[src/rtl/gpio_event_pkg.sv]
// gpio_event_pkg: command FSM states and gpio_config slice indices shared by the GPIO event block.
package gpio_event_pkg;
   typedef enum logic [2:0] {IDLE, POP, CAPTURE, EXEC, EMIT} state_t;
   localparam int DIR_SLICE       = 0;
   localparam int IRQ_EN_SLICE    = 1;
   localparam int EDGE_SEL_SLICE  = 2;
   localparam int BOTH_EDGE_SLICE = 3;
   localparam int NUM_SLICES      = 4;
endpackage

[src/rtl/gpio_debounce.sv]
// gpio_debounce: single-pin counter debouncer; dout follows din only after DEBOUNCE_CYCLES consecutive differing samples.
module gpio_debounce #(
   parameter int DEBOUNCE_CYCLES = 16
) (
   input  logic clock,
   input  logic reset,
   input  logic din,
   output logic dout
);
   localparam int CW = $clog2(DEBOUNCE_CYCLES);
   logic [CW-1:0] cnt;
   always_ff @(posedge clock) begin
      if (reset) begin
         cnt  <= '0;
         dout <= 1'b0;
      end else if (din == dout) begin
         cnt <= '0;
      end else if (cnt == CW'(DEBOUNCE_CYCLES - 1)) begin
         dout <= din;
         cnt  <= '0;
      end else begin
         cnt <= cnt + 1'b1;
      end
   end
endmodule

[src/rtl/gpio_event_ctrl.sv]
// gpio_event_ctrl: FIFO-driven GPIO writer with pin sampling and sticky edge events.
// Define GPIO_EVENT_DEBOUNCE_EN to insert a gpio_debounce per pin after the synchroniser.
module gpio_event_ctrl
   import gpio_event_pkg::*;
#(
   parameter int DATAWIDTH         = 8,
   parameter int CONFIG_DATA_WIDTH = NUM_SLICES * DATAWIDTH,
   parameter int SYNC_STAGES       = 2,
   parameter int DEBOUNCE_CYCLES   = 16
) (
   input  logic                         clock,
   input  logic                         reset,
   input  logic                         empty,
   output logic                         read,
   input  logic [DATAWIDTH-1:0]         i_data,
   input  logic [CONFIG_DATA_WIDTH-1:0] gpio_config,
   output logic [DATAWIDTH-1:0]         gpio_oe,
   output logic [DATAWIDTH-1:0]         gpio_out,
   input  logic [DATAWIDTH-1:0]         gpio_in,
   input  logic                         rd_fifo_full,
   output logic                         rd_fifo_en,
   output logic [DATAWIDTH-1:0]         rd_gpio_out,
   output logic                         rd_is_event,
   output logic                         irq
);
   localparam int W = DATAWIDTH;
   logic [W-1:0] sync_q [SYNC_STAGES];
   logic [W-1:0] sin, deb, prev, pending, data, sample, ev, rise, fall;
   logic [W-1:0] dir, irq_en, edge_sel, both_edge;
   logic [CONFIG_DATA_WIDTH-1:0] cfg;
   logic [2:0] arm;
   logic armed, sample_wr, ev_wr;
   state_t state;

   assign sin = sync_q[SYNC_STAGES-1];

   always_ff @(posedge clock) begin
      if (reset) begin
         for (int k = 0; k < SYNC_STAGES; k++) sync_q[k] <= '0;
      end else begin
         sync_q[0] <= gpio_in;
         for (int k = 1; k < SYNC_STAGES; k++) sync_q[k] <= sync_q[k-1];
      end
   end

`ifdef GPIO_EVENT_DEBOUNCE_EN
   for (genvar i = 0; i < W; i++) begin : g_db
      gpio_debounce #(.DEBOUNCE_CYCLES(DEBOUNCE_CYCLES)) u_db (
         .clock(clock),
         .reset(reset),
         .din  (sin[i]),
         .dout (deb[i])
      );
   end
`else
   assign deb = sin;
`endif

   assign dir       = cfg[DIR_SLICE*W +: W];
   assign irq_en    = cfg[IRQ_EN_SLICE*W +: W];
   assign edge_sel  = cfg[EDGE_SEL_SLICE*W +: W];
   assign both_edge = cfg[BOTH_EDGE_SLICE*W +: W];
   assign gpio_oe   = dir;

   // Edges are held off until the synchroniser has flushed post-reset values
   assign armed = arm == 3'(SYNC_STAGES + 1);
   always_comb begin
      rise = deb & ~prev;
      fall = ~deb & prev;
      ev   = armed ? ((both_edge & (rise | fall)) | (~both_edge & ((edge_sel & rise) | (~edge_sel & fall)))) & irq_en & ~dir : '0;
   end

   assign sample_wr   = state == EMIT && !rd_fifo_full;
   assign ev_wr       = state != EMIT && |pending && !rd_fifo_full;
   assign rd_fifo_en  = sample_wr | ev_wr;
   assign rd_is_event = ev_wr;
   assign rd_gpio_out = sample_wr ? sample : ev_wr ? pending : '0;
   assign irq         = |pending;
   assign read        = state == POP;

   always_ff @(posedge clock) begin
      if (reset) begin
         state    <= IDLE;
         cfg      <= '0;
         prev     <= '0;
         pending  <= '0;
         data     <= '0;
         sample   <= '0;
         gpio_out <= '0;
         arm      <= '0;
      end else begin
         cfg  <= gpio_config;
         prev <= deb;
         if (!armed) arm <= arm + 3'd1;
         // New edges are OR'd after the clear so nothing arriving during emission is lost
         pending <= ((ev_wr ? '0 : pending) | ev) & irq_en;
         case (state)
            IDLE:    if (!empty) state <= POP;
            POP:     state <= CAPTURE;
            CAPTURE: begin
               data  <= i_data;
               state <= EXEC;
            end
            EXEC:    begin
               gpio_out <= (gpio_out & ~dir) | (data & dir);
               sample   <= deb & ~dir;
               state    <= EMIT;
            end
            EMIT:    if (!rd_fifo_full) state <= IDLE;
            default: state <= IDLE;
         endcase
      end
   end
endmodule

[config.mk]
export PLATFORM = ihp-sg13g2
export DESIGN_NAME = gpio_event_ctrl
export DESIGN_NICKNAME = d
export VERILOG_FILES = /design/src/rtl/gpio_event_pkg.sv /design/src/rtl/gpio_debounce.sv /design/src/rtl/gpio_event_ctrl.sv
export SDC_FILE = /design/constraint.sdc
export NUM_CORES = 1
export LEC_CHECK = 0
export BUFFER_PORTS_ARGS = -buffer_cell sg13g2_buf_1
export CORE_MARGIN = 24
export CORE_UTILIZATION = 49
export DETAILED_ROUTE_END_ITERATION = 12
export PLACE_DENSITY_LB_ADDON = 0.3
export SLEW_MARGIN = 20
export SYNTH_ARGS = -nofsm -noshare
export SYNTH_HDL_FRONTEND = slang
export SYNTH_SLANG_ARGS = --single-unit
[constraint.sdc]
create_clock -name clock -period 0.9 [get_ports clock]
set_input_delay 0.045 -clock clock [delete_from_list [all_inputs] [get_ports clock]]
set_output_delay 0.045 -clock clock [all_outputs]
set_load 0.02 [all_outputs]
[ihp-sg13g2_excerpts/config.mk]
# From ihp-sg13g2/config.mk (excerpt)
# The design's config.mk overrides what is set with ?=.
export DONT_USE_CELLS += \
sg13g2_lgcp_1 \
sg13g2_sighold \
sg13g2_slgcp_1 \
sg13g2_dfrbp_2
export CORE_MARGIN ?= 17.5
export PLACE_DENSITY ?= 0.65
export MIN_ROUTING_LAYER    ?= Metal2
export MAX_ROUTING_LAYER    ?= Metal5
[ihp-sg13g2_excerpts/tech.lef]
# From ihp-sg13g2/lef/sg13g2_tech.lef (excerpt)
LAYER Metal1
  TYPE ROUTING ;
  DIRECTION HORIZONTAL ;
  PITCH 0.42 ;
  WIDTH 0.16 ;
END Metal1
LAYER Metal2
  TYPE ROUTING ;
  DIRECTION VERTICAL ;
  PITCH 0.48 ;
  WIDTH 0.20 ;
END Metal2
LAYER Metal3
  TYPE ROUTING ;
  DIRECTION HORIZONTAL ;
  PITCH 0.42 ;
  WIDTH 0.20 ;
END Metal3
LAYER Metal4
  TYPE ROUTING ;
  DIRECTION VERTICAL ;
  PITCH 0.48 ;
  WIDTH 0.20 ;
END Metal4
LAYER Metal5
  TYPE ROUTING ;
  DIRECTION HORIZONTAL ;
  PITCH 0.42 ;
  WIDTH 0.20 ;
END Metal5
# From ihp-sg13g2/lef/sg13g2_stdcell.lef (excerpt)
SITE CoreSite
  CLASS CORE ;
  SIZE 0.48 BY 3.78 ;
END CoreSite
[ihp-sg13g2_excerpts/setRC.tcl]
# From ihp-sg13g2/setRC.tcl (excerpt)
# Resistance in kohm and capacitance in pF, per um of wire. Final timing uses extracted values instead.
set_layer_rc -layer Metal2 -resistance 2.53519E-03 -capacitance 1.69121E-04
set_layer_rc -layer Metal3 -resistance 1.54329E-03 -capacitance 1.82832E-04
set_layer_rc -layer Metal4 -resistance 6.31424E-04 -capacitance 1.66454E-04
set_layer_rc -layer Metal5 -resistance 6.84051E-04 -capacitance 8.57431E-05
set_wire_rc -signal -resistance 2.07259E-03 -capacitance 1.73072E-04
set_wire_rc -clock -resistance 2.48603E-03 -capacitance 1.44812E-04
[ihp-sg13g2_excerpts/cells.lib]
/* Parts of the Liberty data used for synthesis and timing (excerpt, values as in the source).
   Cells: for some kinds of gate, the type with the most instances after synthesis. It also covers
   part of the worst setup path after synthesis. Some of that path's arcs have their delay table,
   with only the index points near the path's slews and loads. The other tables are samples, cut to
   their first index points. Everything else is left out. */
/* ihp-sg13g2/lib/sg13g2_stdcell_typ_1p20V_25C.lib */
library (sg13g2_stdcell_typ_1p20V_25C) {
  delay_model : table_lookup;
  capacitive_load_unit (1,pf);
  leakage_power_unit : "1pW";
  time_unit : "1ns";
  voltage_unit : "1V";
  nom_temperature : 25;
  nom_voltage : 1.2;
  operating_conditions (sg13g2_stdcell_typ_1p20V_25C) {
    process : 1;
    temperature : 25;
    voltage : 1.2;
  }
  power_lut_template (POWER_7x7ds1) {
    variable_1 : input_transition_time;
    variable_2 : total_output_net_capacitance;
  }
  lu_table_template (TIMING_DELAY_7x7ds1) {
    variable_1 : input_net_transition;
    variable_2 : total_output_net_capacitance;
  }
  power_lut_template (passive_POWER_7x1ds1) {
    variable_1 : input_transition_time;
  }
  cell (sg13g2_a21oi_1) {
    area : 9.072;
    pin (Y) {
      direction : "output";
      function : "!((A1*A2)+B1)";
      max_capacitance : 0.3;
      timing () {
        related_pin : "A2";
        timing_sense : negative_unate;
        timing_type : combinational;
        cell_rise (TIMING_DELAY_7x7ds1) {
          index_1 ("0.0186, 0.0966");
          index_2 ("0.001, 0.0234");
          values ( \
            "0.0549455, 0.186451", \
            "0.0831245, 0.219637" \
          );
        }
      }
    }
    pin (A1) {
      direction : "input";
      capacitance : 0.00301392;
    }
    pin (A2) {
      direction : "input";
      capacitance : 0.00304949;
    }
    pin (B1) {
      direction : "input";
      capacitance : 0.00287829;
    }
  }
  cell (sg13g2_and2_2) {
    area : 10.8864;
    pin (X) {
      direction : "output";
      function : "(A*B)";
      max_capacitance : 0.6;
      timing () {
        related_pin : "B";
        timing_sense : positive_unate;
        timing_type : combinational;
        cell_rise (TIMING_DELAY_7x7ds1) {
          index_1 ("0.0186, 0.0966, 0.174");
          index_2 ("0.001, 0.0468");
          values ( \
            "0.0863817, 0.164218", \
            "0.119986, 0.198528", \
            "0.144608, 0.224905" \
          );
        }
      }
    }
    pin (A) {
      direction : "input";
      capacitance : 0.00253864;
    }
    pin (B) {
      direction : "input";
      capacitance : 0.00255322;
    }
  }
  cell (sg13g2_buf_8) {
    area : 23.5872;
    pin (X) {
      direction : "output";
      function : "A";
      max_capacitance : 2.4;
      timing () {
        related_pin : "A";
        timing_sense : positive_unate;
        timing_type : combinational;
        cell_rise (TIMING_DELAY_7x7ds1) {
          index_1 ("0.0186, 0.0966, 0.174");
          index_2 ("0.001, 0.1872");
          values ( \
            "0.0558704, 0.128711", \
            "0.0936785, 0.167695", \
            "0.118276, 0.194256" \
          );
        }
      }
    }
    pin (A) {
      direction : "input";
      capacitance : 0.00856578;
    }
  }
  cell (sg13g2_dfrbpq_1) {
    area : 48.9888;
    cell_leakage_power : 510.516;
    pin (Q) {
      direction : "output";
      function : "IQ";
      max_capacitance : 0.3;
      timing () {
        related_pin : "CLK";
        timing_sense : non_unate;
        timing_type : rising_edge;
        cell_rise (TIMING_DELAY_7x7ds1) {
          index_1 ("0.0186, 0.0966");
          index_2 ("0.001, 0.0234");
          values ( \
            "0.156312, 0.221556", \
            "0.193883, 0.259702" \
          );
        }
      }
    }
    pin (CLK) {
      direction : "input";
      capacitance : 0.00276968;
      internal_power () {
        rise_power (passive_POWER_7x1ds1) {
          index_1 ("0.0186, 0.0966, 0.174");
          values ( \
            "0.0110468, 0.0106605, 0.0106869" \
          );
        }
      }
    }
    pin (D) {
      direction : "input";
      capacitance : 0.00141962;
    }
    pin (RESET_B) {
      direction : "input";
      capacitance : 0.00508666;
    }
    ff (IQ,IQN) {
      clear : "RESET_B'";
      clocked_on : "CLK";
      next_state : "D";
    }
  }
  cell (sg13g2_nand2_1) {
    area : 7.2576;
    cell_leakage_power : 81.2456;
    pin (Y) {
      direction : "output";
      function : "!(A*B)";
      max_capacitance : 0.3;
    }
    pin (A) {
      direction : "input";
      capacitance : 0.00288593;
    }
    pin (B) {
      direction : "input";
      capacitance : 0.00297812;
    }
  }
  cell (sg13g2_nor2b_1) {
    area : 9.072;
    cell_leakage_power : 130.258;
    pin (Y) {
      direction : "output";
      function : "!(A+!B_N)";
      max_capacitance : 0.3;
      internal_power () {
        related_pin : "B_N";
        rise_power (POWER_7x7ds1) {
          index_1 ("0.0186, 0.0966");
          index_2 ("0.001, 0.0234, 0.039");
          values ( \
            "0.00436584, 0.0045332, 0.00452125", \
            "0.00426615, 0.00448037, 0.00457411" \
          );
        }
      }
    }
    pin (A) {
      direction : "input";
      capacitance : 0.00292348;
    }
    pin (B_N) {
      direction : "input";
      capacitance : 0.00226593;
    }
  }
  cell (sg13g2_nor2b_2) {
    area : 12.7008;
    pin (Y) {
      direction : "output";
      function : "!(A+!B_N)";
      max_capacitance : 0.6;
      timing () {
        related_pin : "B_N";
        timing_sense : positive_unate;
        timing_type : combinational;
        cell_rise (TIMING_DELAY_7x7ds1) {
          index_1 ("0.0186, 0.0966, 0.174");
          index_2 ("0.001, 0.0468, 0.078");
          values ( \
            "0.0785573, 0.213982, 0.30378", \
            "0.116584, 0.252127, 0.34221", \
            "0.14183, 0.278166, 0.368214" \
          );
        }
      }
    }
    pin (A) {
      direction : "input";
      capacitance : 0.00567165;
    }
    pin (B_N) {
      direction : "input";
      capacitance : 0.00268047;
    }
  }
}
* Cells and area after synthesis, for the excerpt's cell types
** Instances and area
- dfrbpq_1 :: number 94, area of all instances 4604.9 um^2
- nor2b_1 :: number 71, area of all instances 644.1 um^2
- nand2_1 :: number 54, area of all instances 391.9 um^2
- a21oi_1 :: number 37, area of all instances 335.7 um^2
- buf_8 :: number 1, area of all instances 23.6 um^2
- nor2b_2 :: number 1, area of all instances 12.7 um^2
- and2_2 :: number 1, area of all instances 10.9 um^2
- types not in the excerpt (20) :: number 125, area of all instances 1151.9 um^2
- total :: number 384, area of all instances 7175.7 um^2

* Slew, load and delay along the worst setup path after synthesis
OpenSTA, ideal clock, no wires.
** Launch
- Path kind :: reg2reg
- Launch clock arrival :: 0.0000 ns
** Arcs
- dfrbpq_1 :: timing arc CLK to Q, edge in and out rise to rise, input transition 0.0000 ns, fanout 4, load 0.0117 pF, arc delay 0.1785 ns
- nor2b_2 :: timing arc B_N to Y, edge in and out rise to rise, input transition 0.0582 ns, fanout 3, load 0.0117 pF, arc delay 0.1296 ns
- and2_2 :: timing arc B to X, edge in and out rise to rise, input transition 0.0723 ns, fanout 1, load 0.0087 pF, arc delay 0.1227 ns
- buf_8 :: timing arc A to X, edge in and out rise to rise, input transition 0.0390 ns, fanout 8, load 0.0390 pF, arc delay 0.0807 ns
- buf_16 :: timing arc A to X, edge in and out rise to rise, input transition 0.0336 ns, fanout 10, load 0.0308 pF, arc delay 0.0691 ns
- nand3_1 :: timing arc C to Y, edge in and out rise to fall, input transition 0.0224 ns, fanout 1, load 0.0030 pF, arc delay 0.0705 ns
- a21oi_1 :: timing arc A2 to Y, edge in and out fall to rise, input transition 0.0558 ns, fanout 1, load 0.0014 pF, arc delay 0.0708 ns
** End of the path
- Data arrival time :: 0.7219 ns
- Data required time :: 0.7737 ns
- Setup slack :: 0.0519 ns

==> results_dict.tcl <==
set metrics [dict create \
    status "complete, but fails checks" \
    violations "max-fanout violations, negative setup slack" \
    drc_errors 0 \
    grt_pass1_wl_mm 22.1 \
    clockRootBuffer "buf_4" \
    p_int_mw 7.49 \
    finalSetupTns_ns -7.63 \
    ys_types 27 \
    relSlewSlack_pct 91.9 \
    synth_ff_type "dfrbpq_1" \
    p_per_area_mw_per_mm2 848 \
    cp-end-kind "primary output" \
    r2r-end "sample[3]" \
    drv_fanout 1 \
    tightest_slew_ns 0.203 \
    grt_max_degree 17 \
    grt_pass1_vias 3349 \
    ys_top_cells_by_area "dfrbpq_1, nor2b_1, nand2_1, a21oi_1, o21ai_1" \
    period_needed_ns 1.20 \
    startpoint_type "register" \
    place_congestion 0.537 \
    hold_path.class "input pin to register" \
    critPathMaxStageDelay_ns 0.20 \
    maxCapViolations 0 \
    die_area_sq_mm 0.0286 \
    clk_path_buf_depth 2 \
    fmax_mhz 832 \
    grt_overflow 0 \
    setup-violations-final 46 \
    swShare_pct 14.7 \
    core_sq_mm 0.0142 \
    grtUsageTotal_pct 6.87 \
    clkTransAtPathRegs_ns 0.04 \
    min-delay-start "reset" \
    worstPathCellList "nor2_2 -> and2_2 -> buf_2 -> nand2_2 -> a21oi_2 -> buf_8" \
    synth_warnings 1 \
    taps 0 \
    synth_area_per_cell_sq_um 18.7 \
    worstSetupPathType "register to primary output" \
    wirelength_mm 14.5 \
    htree_levels 4 \
    finalPower_mw 8.78 \
    clock_skew_ns 0.00652 \
    seq_power_share_pct 66.8 \
    drtAntennaViolNets 0 \
    placed_cells 565 \
    crit_required_ns 0.85 \
    post-synth-top-count-cell "dfrbpq_1" \
    num_vias 3251 \
    wl_per_cell_um 22.1 \
    comb_power_share_pct 6.9 \
    ir_worst_vdd_v 0.0116 \
    p_switching_mw 1.29 \
    min_path_cells 4 \
    drtIter0Drc 88 \
    via_per_inst 4.95 \
    instances_no_fill 657 \
    synth_common_cells "dfrbpq_1, nor2b_1, nand2_1" \
    r2r-start "state[0]" \
    syn2layout_area_growth_pct 44.4 \
    antenna_found_initial 0 \
    synth_seq_area_share_pct 64.2 \
    synth_top_area_share_pct 64.2 \
    die_w_um 169 \
    p_leak_nw 320 \
    clk_latency_ns 0.34 \
    hold_viol_final 0 \
    die_h_um 169 \
    cp_max_fo 6 \
    numPortBuffers 79 \
    cts_tree "done" \
    synth-seq-cells 94 \
    worstPathArrival_ns 1.16 \
    layout.nets 709 \
    slowest_stage "dfrbpq_2" \
    dr.pass1.iters 4 \
    period_share_pct 134 \
    worst_hold_path.endpoint "arm[0]" \
    diodes 0 \
    rr_worst_depth 10 \
    pin_count 80 \
    hpwl_mm 10.6 \
    maxSlewViolCount 0 \
    cts_buffers 17 \
    syn_area_sq_mm 0.00718 \
    r2r_slack_ns -0.24 \
    netlist_instances 384 \
    yosysTopAreaCell "dfrbpq_1" \
    rsz0062_at_grt "true" \
    num_rows 31 \
    p_clk_share_pct 26.2 \
    drive_above_1_share_pct 17.0 \
    whs_ns 0.113 \
    start_util_pct 50.6 \
    clock-sinks 94 \
    worst_slack_ns -0.302 \
]
[metrics by stage]
step,utilization [%],worst slack (ns),area (sq um)
2_1_floorplan,-,0.0519,7850
3_3_place_gp,59.7,0.0535,8460
3_5_place_dp,59.7,-0.0504,8460
4_1_cts,70.6,-0.217,10000
5_1_grt,73.1,-0.349,10400
6_report,73.1,-0.302,10400
[layout make-up]
cell class / count / area [sq um]
clock inverters: 2 / 10.9
tie cells: 94 / 682
repair buffers: 187 / 2140
flip-flops and latches: 94 / 4620
inverters: 19 / 111
multi-input cells: 244 / 2400
clock buffers: 17 / 392
fillers: 599 / 3810
[cell usage in the layout, fill, tap and decap left out, drive strengths merged]
master / netlist / layout
a21oi: 37 / 37
a22oi: 7 / 7
and2: 3 / 3
buf: 26 / 154
dfrbpq: 94 / 94
dlygate4sd3: 0 / 50
inv: 19 / 21
nand2: 55 / 55
nand2b: 8 / 8
nand3: 17 / 17
nand4: 1 / 1
nor2: 5 / 5
nor2b: 72 / 72
nor3: 1 / 1
nor4: 3 / 3
o21ai: 18 / 18
or2: 7 / 7
or4: 8 / 8
tiehi: 1 / 94
xnor2: 2 / 2
[worst max-delay path, delay by kind of cell (launching register included)]
| family | cells | cell delay [ns] |
|---|---|---|
| AO/OA/AOI/OAI | 1 | 0.10 |
| buffers and inverters | 2 | 0.20 |
| flip-flops | 1 | 0.20 |
| AND/OR/NAND/NOR | 3 | 0.32 |
[metal layers]
| layer | track usage, % | wire length (um) | part of all wire [%] | vias up |
|---|---|---|---|---|
| Metal3 | 10.3 | 5790 | 40 | 70 |
| Metal2 | 18.1 | 8320 | 57 | 1403 |
| Metal5 | 0 | 0 | 0 | - |
| Metal4 | 0 | 395 | 2.7 | 0 |
| Metal1 | - | - | - | 1778 |
[power by group through the flow]
| stage | sequential (mW) | clock [mW] | combinational, mW |
|---|---|---|---|
| after floorplan | 5.90 | 0 | 0.262 |
| after global placement | 5.92 | 0 | 0.371 |
| after detailed placement | 5.92 | 0 | 0.380 |
| after CTS | 5.87 | 2.36 | 0.546 |
| after global routing | 5.88 | 2.51 | 0.671 |
| final | 5.87 | 2.30 | 0.610 |
[logic make-up after synthesis]
kind of cell,Yosys count,share of synthesized area (%)
simple gates,180,22.1
flops,94,64.2
compound gates,62,8.01
buf+inv,45,5.23
xor+xnor,2,0.405
other cells,1,0.101
[worst max path at each step]
stage               depth (start not counted)              to     start  slack [ns]
global placement                            6  rd_gpio_out[4]  state[1]        0.05
floorplan                                   6       sample[5]  state[0]        0.05
detailed placement                          6         prev[0]     reset       -0.05
finish                                      6  rd_gpio_out[2]  state[0]       -0.30
CTS                                         6  rd_gpio_out[1]  state[1]       -0.22
global route                                6  rd_gpio_out[2]  state[0]       -0.35
[sequential cells by signal (all words and copies together), names as in the netlist]
register,count
arm,3
cfg,32
sync_q,16
prev,8
sample,8
pending,8
gpio_out,8
data,8
state,3
[what timing repair did]
item                                    CTS  global route
endpoints found under the setup margin   12            43
hold buffers                             50             0
pin swaps                                20            45
setup buffers                            16            13
endpoints found under the hold margin    50             0
resized for setup                        47            53
(Power assumes the default switching activity.)
